==> src/rtl/fetch_pc_unit_pkg.sv <==
// Shared types and constants for the fetch PC unit.
package fetch_pc_unit_pkg;

    typedef enum logic [1:0] {
        ST_REQ  = 2'd0,
        ST_WAIT = 2'd1,
        ST_HOLD = 2'd2
    } fetch_state_t;

    localparam logic [31:0] INST_NOP = 32'h0000_0000;
    localparam logic [31:0] PC_STEP  = 32'd4;

endpackage

==> src/rtl/fetch_pc_unit_hold_buf.sv <==
// One-entry instruction buffer used while IF/ID is stalled.
module fetch_hold_buf
    import fetch_pc_unit_pkg::*;
(
    input  logic        clk,
    input  logic        clrn,
    input  logic        load,
    input  logic        clear,
    input  logic [31:0] din,
    output logic        valid,
    output logic [31:0] dout
);

    always_ff @(posedge clk) begin
        if (!clrn || clear) begin
            valid <= 1'b0;
            dout  <= INST_NOP;
        end else if (load) begin
            valid <= 1'b1;
            dout  <= din;
        end
    end

endmodule

==> src/rtl/fetch_pc_unit.sv <==
// Fetch-stage PC sequencer with imem request/grant/response handshake and IF/ID register.
// Optional statistics counters are enabled by defining FETCH_STAT_EN.
module fetch_pc_unit
    import fetch_pc_unit_pkg::*;
#(
    parameter logic [31:0] RESET_PC = 32'h0000_0000,
    parameter int unsigned STAT_W   = 32
) (
    input  logic              clk,
    input  logic              clrn,
    input  logic [31:0]       next_pc,
    input  logic              redirect,
    input  logic              stall,
    output logic [31:0]       pc,
    output logic [31:0]       pc4,
    output logic              imem_req,
    output logic [31:0]       imem_addr,
    input  logic              imem_gnt,
    input  logic              imem_rvalid,
    input  logic [31:0]       imem_rdata,
    output logic              if_valid,
    output logic [31:0]       if_inst,
`ifdef FETCH_STAT_EN
    output logic [31:0]       if_pc4,
    output logic [STAT_W-1:0] stat_fetch,
    output logic [STAT_W-1:0] stat_squash
`else
    output logic [31:0]       if_pc4
`endif
);

    fetch_state_t state, state_d;
    logic         drop, drop_d;
    logic         pc_en, kill, ifid_load, from_buf, buf_load, buf_clear, squash;
    logic         buf_valid;
    logic [31:0]  buf_data;
    logic [31:0]  pc_target;

    assign pc_target = {next_pc[31:2], 2'b00};
    assign pc4       = pc + PC_STEP;
    assign imem_req  = (state == ST_REQ) && clrn;
    assign imem_addr = pc;

    always_comb begin
        state_d   = state;
        drop_d    = drop;
        pc_en     = 1'b0;
        kill      = 1'b0;
        ifid_load = 1'b0;
        from_buf  = 1'b0;
        buf_load  = 1'b0;
        buf_clear = 1'b0;
        squash    = 1'b0;
        if (redirect) begin
            // Redirect wins over stall and response handling; in-flight work is squashed.
            pc_en = 1'b1;
            kill  = 1'b1;
            case (state)
                ST_REQ: begin
                    if (imem_gnt) begin
                        state_d = ST_WAIT;
                        drop_d  = 1'b1;
                    end
                end
                ST_WAIT: begin
                    if (imem_rvalid) begin
                        squash  = 1'b1;
                        drop_d  = 1'b0;
                        state_d = ST_REQ;
                    end else begin
                        drop_d = 1'b1;
                    end
                end
                ST_HOLD: begin
                    buf_clear = 1'b1;
                    squash    = 1'b1;
                    state_d   = ST_REQ;
                end
                default: state_d = ST_REQ;
            endcase
        end else begin
            case (state)
                ST_REQ: begin
                    if (imem_gnt) state_d = ST_WAIT;
                end
                ST_WAIT: begin
                    if (imem_rvalid) begin
                        if (drop) begin
                            drop_d  = 1'b0;
                            squash  = 1'b1;
                            state_d = ST_REQ;
                        end else if (!stall) begin
                            ifid_load = 1'b1;
                            pc_en     = 1'b1;
                            state_d   = ST_REQ;
                        end else begin
                            buf_load = 1'b1;
                            state_d  = ST_HOLD;
                        end
                    end
                end
                ST_HOLD: begin
                    if (!stall) begin
                        ifid_load = 1'b1;
                        from_buf  = 1'b1;
                        buf_clear = 1'b1;
                        pc_en     = 1'b1;
                        state_d   = ST_REQ;
                    end
                end
                default: state_d = ST_REQ;
            endcase
        end
    end

    always_ff @(posedge clk) begin
        if (!clrn) begin
            state <= ST_REQ;
            drop  <= 1'b0;
            pc    <= RESET_PC;
        end else begin
            state <= state_d;
            drop  <= drop_d;
            if (pc_en) pc <= pc_target;
        end
    end

    // pc has not moved since the response arrived, so pc4 is its link value.
    always_ff @(posedge clk) begin
        if (!clrn) begin
            if_valid <= 1'b0;
            if_inst  <= INST_NOP;
            if_pc4   <= '0;
        end else if (kill) begin
            if_valid <= 1'b0;
        end else if (ifid_load) begin
            if_valid <= 1'b1;
            if_inst  <= (from_buf && buf_valid) ? buf_data : imem_rdata;
            if_pc4   <= pc4;
        end else if (!stall) begin
            if_valid <= 1'b0;
        end
    end

    fetch_hold_buf u_hold_buf (
        .clk   (clk),
        .clrn  (clrn),
        .load  (buf_load),
        .clear (buf_clear),
        .din   (imem_rdata),
        .valid (buf_valid),
        .dout  (buf_data)
    );

`ifdef FETCH_STAT_EN
    always_ff @(posedge clk) begin
        if (!clrn) begin
            stat_fetch  <= '0;
            stat_squash <= '0;
        end else begin
            if (ifid_load && !kill) stat_fetch  <= stat_fetch + 1'b1;
            if (squash)             stat_squash <= stat_squash + 1'b1;
        end
    end
`else
    localparam int unsigned UNUSED_STAT_W = STAT_W;
`endif

    logic unused_pc_lsb;
    assign unused_pc_lsb = ^next_pc[1:0];

endmodule

==> config.mk <==
export PLATFORM = ihp-sg13g2
export DESIGN_NAME = fetch_pc_unit
export DESIGN_NICKNAME = d
export VERILOG_FILES = /design/src/rtl/fetch_pc_unit_pkg.sv /design/src/rtl/fetch_pc_unit_hold_buf.sv /design/src/rtl/fetch_pc_unit.sv
export SDC_FILE = /design/constraint.sdc
export NUM_CORES = 1
export LEC_CHECK = 0
export BUFFER_PORTS_ARGS = -buffer_cell sg13g2_buf_4
export CORE_MARGIN = 18
export CORE_UTILIZATION = 52
export CTS_BUF_LIST = sg13g2_buf_16
export CTS_CLUSTER_DIAMETER = 100
export DETAILED_ROUTE_END_ITERATION = 10
export GPL_ROUTABILITY_DRIVEN = 0
export PLACE_DENSITY = 0.8
export SYNTH_ARGS = -nofsm -noshare
export SYNTH_HDL_FRONTEND = slang
export SYNTH_SLANG_ARGS = --single-unit
==> constraint.sdc <==
create_clock -name clk -period 1.8 [get_ports clk]
set_input_delay 0.27 -clock clk [delete_from_list [all_inputs] [get_ports clk]]
set_output_delay 0.27 -clock clk [all_outputs]
set_load 0.01 [all_outputs]
==> impl_results.html, run 1 <==
<table>
<tr><th>Metric</th><th>Value</th></tr>
<tr><th colspan="2">Run status</th></tr>
<tr><td>Result of the run</td><td>finished with violations</td></tr>
<tr><td>Violated checks</td><td>fanout limit</td></tr>
<tr><th colspan="2">Setup path</th></tr>
<tr><td>Worst stage delay on the critical path</td><td>0.24 ns</td></tr>
<tr><td>Crit Path Class</td><td>reg -&gt; out</td></tr>
<tr><td>Launch instance of the worst register-to-register path</td><td>state[0]$_SDFFE_PN0P_</td></tr>
<tr><td>Critical path peak fanout</td><td>8</td></tr>
<tr><td>Crit end category</td><td>primary output</td></tr>
<tr><td>Critical path data arrival time</td><td>1.51 ns</td></tr>
<tr><td>Nature of the critical path startpoint</td><td>register</td></tr>
<tr><td>Number of buffer and inverter stages on the critical path</td><td>4</td></tr>
<tr><td>Setup slack of the most critical reg-to-reg path</td><td>around 0.28 ns</td></tr>
<tr><td>Critical Path Most Common Cell</td><td>sg13g2_nand4_1</td></tr>
<tr><td>Crit path max-delay cell type</td><td>sg13g2_dfrbpq_1</td></tr>
<tr><td>Cells traversed along the worst timing path</td><td>nand4_1, nor4_2, buf_2, buf_8, nand4_1, xor2_1, inv_1, buf_4</td></tr>
<tr><td>Depth of the worst register-to-register path</td><td>7</td></tr>
<tr><td>Data required time at the worst endpoint</td><td>around 1.5 ns</td></tr>
<tr><td>Worst flop-to-flop path endpoint</td><td>if_inst[4]$_SDFFE_PN0P_</td></tr>
<tr><td>Family with the most delay on the worst path</td><td>simple AND/OR/NAND/NOR gates</td></tr>
<tr><th colspan="2">Placement</th></tr>
<tr><td>Quantity of I/O buffers inserted on ports</td><td>around 220</td></tr>
<tr><td>Detailed placement HPWL</td><td>21100 um</td></tr>
<tr><td>Placed Cells incl. Taps</td><td>1078</td></tr>
<tr><td>Placement Cell Area</td><td>roughly 0.016 mm^2</td></tr>
<tr><td>Placement Setup Slack</td><td>0.170 ns</td></tr>
<tr><th colspan="2">Logic synthesis</th></tr>
<tr><td>Number of warnings issued by yosys</td><td>1</td></tr>
<tr><td>Synthesis-stage register bit count</td><td>129</td></tr>
<tr><td>Leading area contributor after synthesis</td><td>sg13g2_dfrbpq_1</td></tr>
<tr><td>Number of library cell types mapped by synthesis</td><td>29</td></tr>
<tr><td>Main synth FF type</td><td>sg13g2_dfrbpq_1</td></tr>
<tr><td>Sequential share of the synthesized area</td><td>53.3%</td></tr>
<tr><td>Combined area of all synthesized cells</td><td>around 0.012 mm^2</td></tr>
<tr><td>Number of cells produced by synthesis</td><td>734</td></tr>
<tr><td>Commonest cells in the netlist</td><td>129 x sg13g2_dfrbpq_1, 105 x sg13g2_nand2_1, 99 x sg13g2_nor2_1, 79 x sg13g2_a21oi_1, 70 x sg13g2_buf_1</td></tr>
<tr><td>Biggest area contributors in the synthesized netlist</td><td>sg13g2_dfrbpq_1 53%, sg13g2_nand2_1 6.4%, sg13g2_nor2_1 6.1%, sg13g2_a21oi_1 6.0%, sg13g2_mux2_1 4.9%</td></tr>
<tr><td>Combinational family with the most area after synthesis</td><td>simple AND/OR/NAND/NOR gates</td></tr>
<tr><td>Synthesized-area fraction occupied by ao, oa, aoi and oai cells</td><td>8.36%</td></tr>
<tr><td>Library cell with the highest instance count after synthesis</td><td>sg13g2_dfrbpq_1</td></tr>
<tr><td>Post-synth top area share</td><td>a little over half</td></tr>
<tr><td>Xor/xnor share of the synthesized area</td><td>3.43%</td></tr>
<tr><td>Basic-gate share of the synthesized area counting and, or, nand and nor cells</td><td>22.1%</td></tr>
<tr><td>Share of synthesized area spent on multiplexers</td><td>a little under 5%</td></tr>
<tr><td>Average size of a mapped cell</td><td>16.1 um^2</td></tr>
<tr><th colspan="2">Clock tree</th></tr>
<tr><td>Number of sinks on the clock net</td><td>approximately 130</td></tr>
<tr><td>Buffer depth of the longest clock path</td><td>3</td></tr>
<tr><td>CTS Hold Bufs</td><td>0</td></tr>
<tr><td>Number of CTS-inserted buffers</td><td>49</td></tr>
<tr><td>H-Tree Depth</td><td>5</td></tr>
<tr><td>TritonCTS clock tree</td><td>built</td></tr>
<tr><td>Clock root buffer</td><td>sg13g2_buf_16</td></tr>
<tr><td>Clock latency reported for the late side of the worst-skew pair</td><td>0.28 ns</td></tr>
<tr><td>Clock slew at the register clock pins of the worst setup and hold paths</td><td>0.02 ns</td></tr>
<tr><th colspan="2">Drt</th></tr>
<tr><td>Final Routed Wirelength</td><td>28000 um</td></tr>
<tr><td>DR vias</td><td>6001</td></tr>
<tr><td>Violation count after the first detailed-route iteration</td><td>317</td></tr>
<tr><td>Routed wire length per instance</td><td>approximately 25 um</td></tr>
<tr><td>Vias/cell</td><td>5.26</td></tr>
<tr><td>Detailed-route DRC error count</td><td>0</td></tr>
<tr><td>Number of optimization iterations in the first detailed-route pass</td><td>4</td></tr>
<tr><td>Final ANT Viol Nets</td><td>0</td></tr>
<tr><th colspan="2">Final layout</th></tr>
<tr><td>Storage element area</td><td>0.00633 mm^2</td></tr>
<tr><td>Fill cells</td><td>approximately 840</td></tr>
<tr><td>Final-stage net count</td><td>1212</td></tr>
<tr><td>Area Growth Syn to Fin</td><td>53.7%</td></tr>
<tr><td>Area of the multi-input gates</td><td>0.00460 mm^2</td></tr>
<tr><td>ANT cells</td><td>0</td></tr>
<tr><td>Core utilization of the finished layout</td><td>82.0%</td></tr>
<tr><td>Share of post-route cells with drive strength above 1</td><td>25.9%</td></tr>
<tr><td>Final Cell Area</td><td>0.0182 mm^2</td></tr>
<tr><td>Number of standard cells in the layout, taps in and fillers out</td><td>1141</td></tr>
<tr><th colspan="2">Global route</th></tr>
<tr><td>Wire length of the first global-routing pass</td><td>42500 um</td></tr>
<tr><td>Maximum number of pins on one net before global-route repair</td><td>17</td></tr>
<tr><td>Remaining global-route overflow</td><td>0</td></tr>
<tr><td>Initial antenna violation count</td><td>0</td></tr>
<tr><td>Overall global routing resource usage</td><td>10.7%</td></tr>
<tr><td>Vias in the first global route</td><td>6162</td></tr>
<tr><th colspan="2">Min path</th></tr>
<tr><td>Hold path endpoint</td><td>if_valid$_SDFFE_PP0P_</td></tr>
<tr><td>Path type of the worst min-delay path</td><td>in -&gt; reg</td></tr>
<tr><td>Number of cells on the worst hold path</td><td>2</td></tr>
<tr><td>Hold wc startpoint</td><td>redirect</td></tr>
<tr><th colspan="2">Timing</th></tr>
<tr><td>Endpoints failing setup</td><td>0</td></tr>
<tr><td>Unrepaired setup endpoints after global routing</td><td>yes</td></tr>
<tr><td>Pins over their fanout limit</td><td>1</td></tr>
<tr><td>Worst slew slack as a fraction of its limit</td><td>85.5%</td></tr>
<tr><td>Slew at the pin closest to its max-slew limit</td><td>0.364 ns</td></tr>
<tr><td>Final period demand of the worst path</td><td>~1.8 ns</td></tr>
<tr><td>Part of the cycle the worst path needs</td><td>98.9%</td></tr>
<tr><td>Count of endpoints failing hold in the final timing report</td><td>0</td></tr>
<tr><td>Setup skew after layout</td><td>0.0134 ns</td></tr>
<tr><td>Final Max Slew Viols</td><td>0</td></tr>
<tr><td>Setup slack of the critical path after layout</td><td>0.0195 ns</td></tr>
<tr><td>Highest attainable clock frequency</td><td>0.562 GHz</td></tr>
<tr><th colspan="2">Floorplanning</th></tr>
<tr><td>Die width</td><td>187 um</td></tr>
<tr><td>Area of the die</td><td>0.0350 mm^2</td></tr>
<tr><td>IO Pins</td><td>232</td></tr>
<tr><td>Core outline area</td><td>0.0222 mm^2</td></tr>
<tr><td>Effective utilization at floorplan</td><td>roughly 53%</td></tr>
<tr><td>Total number of placement rows</td><td>39</td></tr>
<tr><td>Die outline height</td><td>between 150 and 200 um</td></tr>
<tr><td>Tap cells</td><td>0</td></tr>
<tr><th colspan="2">Power and ir drop</th></tr>
<tr><td>Worst ir drop on vdd</td><td>5.81 mV</td></tr>
<tr><td>P per Cell Area</td><td>541 mW/mm^2</td></tr>
<tr><td>Reported leakage power</td><td>0.428 uW</td></tr>
<tr><td>Total Power Consumption</td><td>between 9000 and 10000 uW</td></tr>
<tr><th colspan="2">Run</th></tr>
<tr><td>Max-capacitance violation count</td><td>0</td></tr>
</table>
## routing by layer
layer	routed length, um	global-route usage [%]	vias up
Metal5	1	0	-
Metal4	747	0	2
Metal3	11400	15.8	140
Metal2	15800	28.5	2707
Metal1	-	-	3152
## cells by family (layout without fill, tap and decap cells)
family                 count (synthesis)  after routing
AND/OR/NAND/NOR                      320            320
flip-flops                           129            129
buffers and inverters                115            387
AO/OA/AOI/OAI                        108            108
multiplexers                          32             32
XOR/XNOR                              28             28
other                                  2            137
## worst max-delay path by stage
| stage | end | from | slack (ns) | cells past startpoint |
|---|---|---|---|---|
| after global routing | pc4[24] | imem_addr[13]$_SDFFE_PN0P_ | -0.10 | 8 |
| final | pc4[24] | imem_addr[13]$_SDFFE_PN0P_ | 0.02 | 8 |
| after global placement | pc4[24] | imem_addr[4]$_SDFFE_PN0P_ | 0.22 | 7 |
| after CTS | pc4[22] | imem_addr[13]$_SDFFE_PN0P_ | 0.02 | 8 |
| after detailed placement | pc4[24] | imem_addr[16]$_SDFFE_PN0P_ | 0.17 | 7 |
| after floorplan | pc4[24] | imem_addr[3]$_SDFFE_PN0P_ | 0.32 | 8 |
## where the power goes
group / switching [uW] / internal (uW) / total, uW
combinational: 287 / 311 / 598
sequential: 50.0 / 4000 / 4050
clock: 1270 / 3930 / 5200
total: 1600 / 8250 / 9850
## per-stage QoR
| stage | hold slack (ns) | TNS, ns |
|---|---|---|
| 5_1_grt | 0.106 | -0.399 |
| 3_3_place_gp | 0.284 | 0 |
| 6_report | 0.144 | 0 |
| 4_1_cts | 0.121 | 0 |
| 3_5_place_dp | 0.290 | 0 |
| 2_1_floorplan | 0.269 | 0 |
## registers in the layout, summed over array words and instances, names as in the netlist
register and count:
if_inst 32, u_hold_buf.valid 1, if_valid 1, u_hold_buf.dout 32
imem_addr 30, state 2, if_pc4 30, drop 1
## cells in the final DEF, fill, tap and decap left out, types with 2 or more instances in the layout
| cell | synthesis | routed |
|---|---|---|
| sg13g2_xnor2_1 | 15 | 15 |
| sg13g2_and3_1 | 7 | 6 |
| sg13g2_o21ai_1 | 27 | 27 |
| sg13g2_a21oi_2 | 2 | 2 |
| sg13g2_buf_16 | 0 | 49 |
| sg13g2_nand2_1 | 105 | 105 |
| sg13g2_nand3_1 | 7 | 7 |
| sg13g2_nor2b_1 | 2 | 2 |
| sg13g2_buf_2 | 14 | 12 |
| sg13g2_a21oi_1 | 79 | 79 |
| sg13g2_nor2_1 | 99 | 99 |
| sg13g2_mux2_1 | 32 | 32 |
| sg13g2_and2_1 | 7 | 7 |
| sg13g2_dfrbpq_1 | 129 | 125 |
| sg13g2_nor3_1 | 44 | 44 |
| sg13g2_xor2_1 | 13 | 13 |
| sg13g2_buf_4 | 5 | 224 |
| sg13g2_dfrbpq_2 | 0 | 4 |
| sg13g2_or4_1 | 2 | 2 |
| sg13g2_buf_1 | 70 | 78 |
| sg13g2_nand4_1 | 9 | 9 |
| sg13g2_nand2b_1 | 31 | 31 |
| sg13g2_tielo | 1 | 8 |
| sg13g2_nor4_1 | 2 | 2 |
| sg13g2_inv_1 | 22 | 23 |
| sg13g2_tiehi | 1 | 129 |
## layout make-up
cell class              count  share of cell area (%)
inverters                  22                   0.657
clock buffers              49                    12.2
repair buffers            315                    21.7
flip-flops and latches    129                    34.7
clock inverters             1                  0.0299
tie cells                 137                    5.46
multi-input cells         488                    25.2
## what timing repair did
| item | in CTS | in global routing |
|---|---|---|
| gates resized for setup | 0 | 9 |
| setup endpoints to repair | 13 | 14 |
| pin swaps | 3 | 6 |
| setup buffers | 3 | 10 |
No activity file was read; power rests on OpenSTA's default activity.
==> run 2: changes to the inputs <==
- BUFFER_PORTS_ARGS: -buffer_cell sg13g2_buf_4 -> unset
- CORE_UTILIZATION: 52 -> 55
- DONT_BUFFER_PORTS: unset -> 1
- PLACE_DENSITY: 0.8 -> 0.72
- clock period: 1.8 -> 2.1 ns (I/O delays scaled with it)
==> run 2 against run 1 <==
Effect of this change: the flow still finishes with violations (fanout limit); sequential share of layout area increased by 8.0 points; register-to-register slack improved by 0.25 ns; flip-flop and latch count is the same; cell count decreased by 21%; critical path type unchanged; critical endpoint unchanged.
==> impl_results.html, run 2 (same netlist as run 1, synthesis figures left out) <==
<table>
<tr><th>Metric</th><th>Value</th></tr>
<tr><th colspan="2">Clock tree</th></tr>
<tr><td>Number of sinks on the clock net</td><td>129</td></tr>
<tr><td>TritonCTS clock tree</td><td>built</td></tr>
<tr><td>Clock latency reported for the late side of the worst-skew pair</td><td>approximately 0.28 ns</td></tr>
<tr><td>Buffer depth of the longest clock path</td><td>3</td></tr>
<tr><td>Number of CTS-inserted buffers</td><td>49</td></tr>
<tr><td>Clock slew at the register clock pins of the worst setup and hold paths</td><td>0.02 ns</td></tr>
<tr><td>H-Tree Depth</td><td>5</td></tr>
<tr><td>Clock root buffer</td><td>sg13g2_buf_16</td></tr>
<tr><td>Number of gates given a new drive strength after cts</td><td>0</td></tr>
<tr><th colspan="2">Power and ir drop</th></tr>
<tr><td>Worst ir drop on vdd</td><td>13.7 mV</td></tr>
<tr><td>Pint</td><td>6890 uW</td></tr>
<tr><td>Proportion of power drawn by flip-flops and latches</td><td>between 40% and 50%</td></tr>
<tr><td>Sw Ratio</td><td>16.0%</td></tr>
<tr><td>Total Power Consumption</td><td>8200 uW</td></tr>
<tr><td>Clock power share</td><td>a little over half</td></tr>
<tr><td>Net Switching</td><td>1310 uW</td></tr>
<tr><td>Combinational Power Share</td><td>2.9%</td></tr>
<tr><td>Reported leakage power</td><td>0.504 uW</td></tr>
<tr><td>P per Cell Area</td><td>554 mW/mm^2</td></tr>
<tr><th colspan="2">Global route</th></tr>
<tr><td>Maximum number of pins on one net before global-route repair</td><td>27</td></tr>
<tr><td>Vias in the first global route</td><td>approximately 5300</td></tr>
<tr><td>Overall global routing resource usage</td><td>about 10%</td></tr>
<tr><td>Initial antenna violation count</td><td>0</td></tr>
<tr><td>Wire length of the first global-routing pass</td><td>~37000 um</td></tr>
<tr><td>Remaining global-route overflow</td><td>0</td></tr>
<tr><th colspan="2">Timing</th></tr>
<tr><td>Pins over their fanout limit</td><td>1</td></tr>
<tr><td>Unrepaired setup endpoints after global routing</td><td>no</td></tr>
<tr><td>Worst slew slack as a fraction of its limit</td><td>a little under nine tenths</td></tr>
<tr><td>Setup TNS Final</td><td>0 ns</td></tr>
<tr><td>Count of endpoints failing hold in the final timing report</td><td>0</td></tr>
<tr><td>Slew at the pin closest to its max-slew limit</td><td>0.372 ns</td></tr>
<tr><td>Final period demand of the worst path</td><td>1.96 ns</td></tr>
<tr><td>Setup skew after layout</td><td>approximately 0.0044 ns</td></tr>
<tr><td>Endpoints failing setup</td><td>0</td></tr>
<tr><td>Part of the cycle the worst path needs</td><td>93.1%</td></tr>
<tr><td>Highest attainable clock frequency</td><td>about 0.51 GHz</td></tr>
<tr><td>Final Max Slew Viols</td><td>0</td></tr>
<tr><th colspan="2">Drt</th></tr>
<tr><td>Violation count after the first detailed-route iteration</td><td>311</td></tr>
<tr><td>Routed wire length per instance</td><td>between 20 and 30 um</td></tr>
<tr><td>Number of optimization iterations in the first detailed-route pass</td><td>4</td></tr>
<tr><td>Routed Metal2 length</td><td>13200 um</td></tr>
<tr><td>Final ANT Viol Nets</td><td>0</td></tr>
<tr><td>Detail Route Metal4 WL</td><td>about 700 um</td></tr>
<tr><td>Final Routed Wirelength</td><td>24400 um</td></tr>
<tr><td>Routed length on Metal3</td><td>between 10000 and 15000 um</td></tr>
<tr><td>Detailed-route DRC error count</td><td>0</td></tr>
<tr><td>Vias/cell</td><td>between 5 and 6</td></tr>
<tr><td>DR vias</td><td>around 5100</td></tr>
<tr><td>Uppermost layer routed</td><td>Metal4</td></tr>
<tr><th colspan="2">Setup path</th></tr>
<tr><td>Critical path data arrival time</td><td>about 1.6 ns</td></tr>
<tr><td>Critical path peak fanout</td><td>8</td></tr>
<tr><td>Crit Path Class</td><td>reg -&gt; out</td></tr>
<tr><td>Nature of the critical path startpoint</td><td>register</td></tr>
<tr><td>Crit end category</td><td>primary output</td></tr>
<tr><td>Data required time at the worst endpoint</td><td>1.78 ns</td></tr>
<tr><th colspan="2">Placement</th></tr>
<tr><td>Quantity of I/O buffers inserted on ports</td><td>0</td></tr>
<tr><td>Placed Cells incl. Taps</td><td>845</td></tr>
<tr><td>Detailed placement HPWL</td><td>19100 um</td></tr>
<tr><td>Placement Cell Area</td><td>0.0125 mm^2</td></tr>
<tr><th colspan="2">Floorplanning</th></tr>
<tr><td>Total number of placement rows</td><td>38</td></tr>
<tr><td>IO Pins</td><td>roughly 230</td></tr>
<tr><td>Tap cells</td><td>0</td></tr>
<tr><td>Area of the die</td><td>0.0334 mm^2</td></tr>
<tr><td>Core outline area</td><td>0.0210 mm^2</td></tr>
<tr><td>Die outline height</td><td>around 180 um</td></tr>
<tr><td>Effective utilization at floorplan</td><td>56.4%</td></tr>
<tr><td>Die width</td><td>183 um</td></tr>
<tr><th colspan="2">Final layout</th></tr>
<tr><td>Core utilization of the finished layout</td><td>70.3%</td></tr>
<tr><td>Share of post-route cells with drive strength above 1</td><td>6.47%</td></tr>
<tr><td>ANT cells</td><td>0</td></tr>
<tr><td>Number of standard cells in the layout, taps in and fillers out</td><td>897</td></tr>
<tr><td>Biggest registers after layout</td><td>if_inst (32), u_hold_buf.dout (32)</td></tr>
<tr><td>Leading cell types in the layout, fill and taps excluded</td><td>129 x sg13g2_dfrbpq_1, 129 x sg13g2_tiehi, 105 x sg13g2_nand2_1, 99 x sg13g2_nor2_1, 79 x sg13g2_a21oi_1</td></tr>
<tr><td>Final-stage net count</td><td>just under 1000</td></tr>
<tr><td>Final Cell Area</td><td>0.0148 mm^2</td></tr>
<tr><td>Area Growth Syn to Fin</td><td>24.8%</td></tr>
<tr><th colspan="2">Run status</th></tr>
<tr><td>Violated checks</td><td>fanout limit</td></tr>
<tr><td>Result of the run</td><td>finished with violations</td></tr>
<tr><th colspan="2">Run</th></tr>
<tr><td>Max-capacitance violation count</td><td>0</td></tr>
<tr><th colspan="2">Min path</th></tr>
<tr><td>Path type of the worst min-delay path</td><td>in -&gt; reg</td></tr>
</table>
## run 2: changes by cell type in the layout (fill, tap and decap cells not counted), moves of 4 or more
cell / previous run / this run
sg13g2_buf_4: 224 / 1
sg13g2_dfrbpq_1: 125 / 129
sg13g2_buf_2: 12 / 5
sg13g2_buf_1: 78 / 65
sg13g2_dfrbpq_2: 4 / 0
## run 2: final timing paths
check / startpoint / endpoint / slack [ns] / cells after the start
worst max-delay path: imem_addr[3]$_SDFFE_PN0P_ / pc4[24] / 0.14 / 7
worst min-delay path: redirect / if_valid$_SDFFE_PP0P_ / 0.09 / 1
worst max register to register: state[0]$_SDFFE_PN0P_ / if_inst[5]$_SDFFE_PN0P_ / 0.53 / 7
worst min register to register: u_hold_buf.dout[18]$_SDFFE_PP0P_ / u_hold_buf.dout[18]$_SDFFE_PP0P_ / 0.30 / 2
## run 2: layout make-up
type	count	area (um^2)
sequential	129	6320
fill	919	6240
multi-input combinational	488	4600
clock buffer	49	2220
tie	137	994
timing repair buffer	71	532
inverter	22	120
clock inverter	1	5.44
## run 2: routing by layer
layer,GRT usage (%),vias up
Metal5,0,-
Metal4,0.404,0
Metal3,15.2,103
Metal2,24.9,2360
Metal1,-,2666
## run 2: critical path, stage by stage, from the launching register on
cell             delay, ns
sg13g2_dfrbpq_1       0.30
sg13g2_nand4_1        0.27
sg13g2_nor4_2         0.17
sg13g2_buf_2          0.13
sg13g2_buf_2          0.10
sg13g2_nand4_1        0.13
sg13g2_xor2_1         0.16
sg13g2_inv_1          0.09
## run 2: repair_timing
action / 4_1_cts / 5_1_grt
setup endpoints to repair: 1 / 0
hold buffers: 0 / 0
setup buffers: 2 / 0
endpoints found under the hold margin: 0 / 0
## run 2: stage by stage
stage,hold WS (ns),worst slack (ns)
floorplan,0.269,0.577
global placement,0.284,0.340
detailed placement,0.291,0.266
CTS,0.0847,0.134
global route,0.0828,0.00252
finish,0.0947,0.144
## run 2: power groups by stage
stage,Combinational (uW),Sequential (uW),Clock [uW]
after detailed placement,231,3530,0
after floorplan,215,3500,0
final,239,3500,4450
after CTS,234,3510,4480
after global placement,225,3520,0
after global routing,272,3510,4620
==> run 3: changes to the inputs <==
- CORE_UTILIZATION: 55 -> 45
- PLACE_DENSITY: 0.72 -> 0.6
==> run 3 against run 2 <==
Effect of this change: the run still ends with fanout limit unresolved; non-clock buffer count unchanged; critical path depth up 1; clock-buffer cell count unchanged; final area about the same; combinational power down 2%; worst setup slack better by 0.0076 ns; die area up 18%; cell count unchanged; wire length down 0.98%; core utilization down 13 points; critical path type unchanged; largest power group unchanged; highest routed layer unchanged.
==> impl_results.html, run 3 (same netlist as run 1, synthesis figures left out) <==
<table>
<tr><th>Metric</th><th>Value</th></tr>
<tr><th colspan="2">Run status</th></tr>
<tr><td>Result of the run</td><td>finished with violations</td></tr>
<tr><td>Violated checks</td><td>fanout limit</td></tr>
<tr><th colspan="2">Timing</th></tr>
<tr><td>Slew at the pin closest to its max-slew limit</td><td>around 0.35 ns</td></tr>
<tr><td>Final Max Slew Viols</td><td>0</td></tr>
<tr><td>Final period demand of the worst path</td><td>between 1.5 and 2 ns</td></tr>
<tr><td>Pins over their fanout limit</td><td>1</td></tr>
<tr><td>Setup skew after layout</td><td>0.00556 ns</td></tr>
<tr><td>Worst slew slack as a fraction of its limit</td><td>86.2%</td></tr>
<tr><td>Unrepaired setup endpoints after global routing</td><td>no</td></tr>
<tr><td>Setup TNS Final</td><td>0 ns</td></tr>
<tr><td>Part of the cycle the worst path needs</td><td>92.8%</td></tr>
<tr><td>Highest attainable clock frequency</td><td>0.513 GHz</td></tr>
<tr><td>Count of endpoints failing hold in the final timing report</td><td>0</td></tr>
<tr><td>Endpoints failing setup</td><td>0</td></tr>
<tr><th colspan="2">Drt</th></tr>
<tr><td>Violation count after the first detailed-route iteration</td><td>183</td></tr>
<tr><td>DR vias</td><td>4946</td></tr>
<tr><td>Routed wire length per instance</td><td>27.0 um</td></tr>
<tr><td>Detailed-route DRC error count</td><td>0</td></tr>
<tr><td>Number of optimization iterations in the first detailed-route pass</td><td>4</td></tr>
<tr><td>Final Routed Wirelength</td><td>24200 um</td></tr>
<tr><td>Final ANT Viol Nets</td><td>0</td></tr>
<tr><td>Vias/cell</td><td>5.51</td></tr>
<tr><th colspan="2">Clock tree</th></tr>
<tr><td>CTS Hold Bufs</td><td>0</td></tr>
<tr><td>Buffer depth of the longest clock path</td><td>3</td></tr>
<tr><td>Number of sinks on the clock net</td><td>129</td></tr>
<tr><td>Clock root buffer</td><td>sg13g2_buf_16</td></tr>
<tr><td>H-Tree Depth</td><td>5</td></tr>
<tr><td>TritonCTS clock tree</td><td>built</td></tr>
<tr><td>Clock latency reported for the late side of the worst-skew pair</td><td>0.28 ns</td></tr>
<tr><td>Number of CTS-inserted buffers</td><td>a little under 50</td></tr>
<tr><td>Clock slew at the register clock pins of the worst setup and hold paths</td><td>0.02 ns</td></tr>
<tr><th colspan="2">Min path</th></tr>
<tr><td>Hold wc startpoint</td><td>redirect</td></tr>
<tr><td>Path type of the worst min-delay path</td><td>in -&gt; reg</td></tr>
<tr><td>Hold path endpoint</td><td>if_valid$_SDFFE_PP0P_</td></tr>
<tr><td>Number of cells on the worst hold path</td><td>1</td></tr>
<tr><th colspan="2">Final layout</th></tr>
<tr><td>Share of post-route cells with drive strength above 1</td><td>~6.9%</td></tr>
<tr><td>Area Growth Syn to Fin</td><td>24.8%</td></tr>
<tr><td>Commonest non-fill, non-tap cell in the layout</td><td>sg13g2_tiehi</td></tr>
<tr><td>Fill cells</td><td>between 1000 and 1500</td></tr>
<tr><td>Final-stage net count</td><td>~970</td></tr>
<tr><td>Leading cell types in the layout, fill and taps excluded</td><td>129 x sg13g2_tiehi, 128 x sg13g2_dfrbpq_1, 105 x sg13g2_nand2_1, 99 x sg13g2_nor2_1, 79 x sg13g2_a21oi_1</td></tr>
<tr><td>ANT cells</td><td>0</td></tr>
<tr><td>Core utilization of the finished layout</td><td>57.6%</td></tr>
<tr><td>Biggest registers after layout</td><td>if_inst (32), u_hold_buf.dout (32)</td></tr>
<tr><th colspan="2">Floorplanning</th></tr>
<tr><td>Total number of placement rows</td><td>42</td></tr>
<tr><td>Core outline area</td><td>between 0.02 and 0.03 mm^2</td></tr>
<tr><td>Area of the die</td><td>0.0393 mm^2</td></tr>
<tr><td>Effective utilization at floorplan</td><td>between 40% and 50%</td></tr>
<tr><td>IO Pins</td><td>between 200 and 250</td></tr>
<tr><td>Die outline height</td><td>198 um</td></tr>
<tr><td>Die width</td><td>198 um</td></tr>
<tr><td>Tap cells</td><td>0</td></tr>
<tr><th colspan="2">Global route</th></tr>
<tr><td>Overall global routing resource usage</td><td>under 10%</td></tr>
<tr><td>Vias in the first global route</td><td>5142</td></tr>
<tr><td>Remaining global-route overflow</td><td>0</td></tr>
<tr><td>Initial antenna violation count</td><td>0</td></tr>
<tr><td>Maximum number of pins on one net before global-route repair</td><td>27</td></tr>
<tr><td>Wire length of the first global-routing pass</td><td>between 30000 and 40000 um</td></tr>
<tr><th colspan="2">Power and ir drop</th></tr>
<tr><td>Reported leakage power</td><td>0.773 uW</td></tr>
<tr><td>P per Cell Area</td><td>between 500 and 600 mW/mm^2</td></tr>
<tr><td>Pint</td><td>6890 uW</td></tr>
<tr><td>Proportion of power drawn by flip-flops and latches</td><td>roughly 43%</td></tr>
<tr><td>Clock power share</td><td>54.3%</td></tr>
<tr><td>Sw Ratio</td><td>15.8%</td></tr>
<tr><td>Net Switching</td><td>between 1000 and 1500 uW</td></tr>
<tr><td>Worst ir drop on vdd</td><td>between 6 and 7 mV</td></tr>
<tr><td>Combinational Power Share</td><td>2.9%</td></tr>
<tr><th colspan="2">Setup path</th></tr>
<tr><td>Critical path peak fanout</td><td>8</td></tr>
<tr><td>Nature of the critical path startpoint</td><td>register</td></tr>
<tr><td>Launch instance of the worst register-to-register path</td><td>state[0]$_SDFFE_PN0P_</td></tr>
<tr><td>Critical path origin</td><td>imem_addr[8]$_SDFFE_PN0P_</td></tr>
<tr><td>Worst flop-to-flop path endpoint</td><td>if_pc4[7]$_SDFFE_PN0P_</td></tr>
<tr><td>Crit end category</td><td>primary output</td></tr>
<tr><td>Crit Path Class</td><td>reg -&gt; out</td></tr>
<tr><td>Setup slack of the most critical reg-to-reg path</td><td>about 0.54 ns</td></tr>
<tr><td>Critical path data arrival time</td><td>1.63 ns</td></tr>
<tr><td>Depth of the worst register-to-register path</td><td>7</td></tr>
<tr><td>Data required time at the worst endpoint</td><td>1.78 ns</td></tr>
<tr><th colspan="2">Run</th></tr>
<tr><td>Max-capacitance violation count</td><td>0</td></tr>
<tr><th colspan="2">Placement</th></tr>
<tr><td>Detailed placement HPWL</td><td>19400 um</td></tr>
<tr><td>Quantity of I/O buffers inserted on ports</td><td>0</td></tr>
</table>
-- run 3: cell count changes in the layout (fill, tap and decap cells not counted) --
cell / delta
sg13g2_buf_1: -3
sg13g2_dfrbpq_2: +1
sg13g2_dfrbpq_1: -1
sg13g2_buf_2: +3
-- run 3: per-stage QoR --
stage	area, um^2	cells	power, uW	hold slack [ns]	worst slack [ns]
final	14800	897	8180	0.0937	0.152
after detailed placement	12500	842	3760	0.292	0.282
after global routing	14800	897	8400	0.0709	0.00279
after floorplan	12800	869	3710	0.269	0.577
after global placement	12500	842	3750	0.284	0.310
after CTS	14800	894	8220	0.0743	0.0851
-- run 3: cell type report --
class | count | area, um^2 | share of cell area, %
multi-input cells | 488 | 4600 | 31.1
inverters | 22 | 120 | 0.809
clock inverters | 1 | 5.44 | 0.0368
flip-flops and latches | 129 | 6320 | 42.7
clock buffers | 49 | 2220 | 15.0
tie cells | 137 | 994 | 6.72
repair buffers | 71 | 537 | 3.63
-- run 3: worst max-delay path, cell delays in order, from the launching register on --
cell and delay (ns):
sg13g2_dfrbpq_1 0.30, sg13g2_nand4_1 0.15, sg13g2_buf_2 0.12, sg13g2_nor4_2 0.11
sg13g2_buf_2 0.12, sg13g2_buf_1 0.15, sg13g2_nand4_1 0.15, sg13g2_xor2_1 0.16
sg13g2_inv_1 0.09
-- run 3: power by group through the flow --
stage	combinational, uW	sequential, uW	clock, uW
floorplan	215	3500	0
global placement	227	3530	0
detailed placement	232	3530	0
CTS	233	3510	4480
global route	269	3510	4610
finish	235	3500	4440
-- run 3: routing by layer --
layer,vias to the layer above,track usage (%),wire (um)
Metal5,-,0,0
Metal4,0,0.0226,348
Metal3,69,13.0,10400
Metal2,2200,20.9,13400
Metal1,2677,-,-
-- run 3: worst max-delay path by stage --
stage                    to  depth (start not counted)
floorplan           pc4[24]                          8
global placement    pc4[24]                          6
detailed placement  pc4[24]                          6
CTS                 pc4[24]                          7
global route        pc4[24]                          7
finish              pc4[24]                          8
-- run 3: what timing repair did --
| action | in CTS | in global routing |
|---|---|---|
| cloned | 0 | 0 |
| resized for setup | 0 | 1 |
| pin swaps | 1 | 4 |
| setup buffers | 2 | 3 |
| setup endpoints to repair | 1 | 6 |
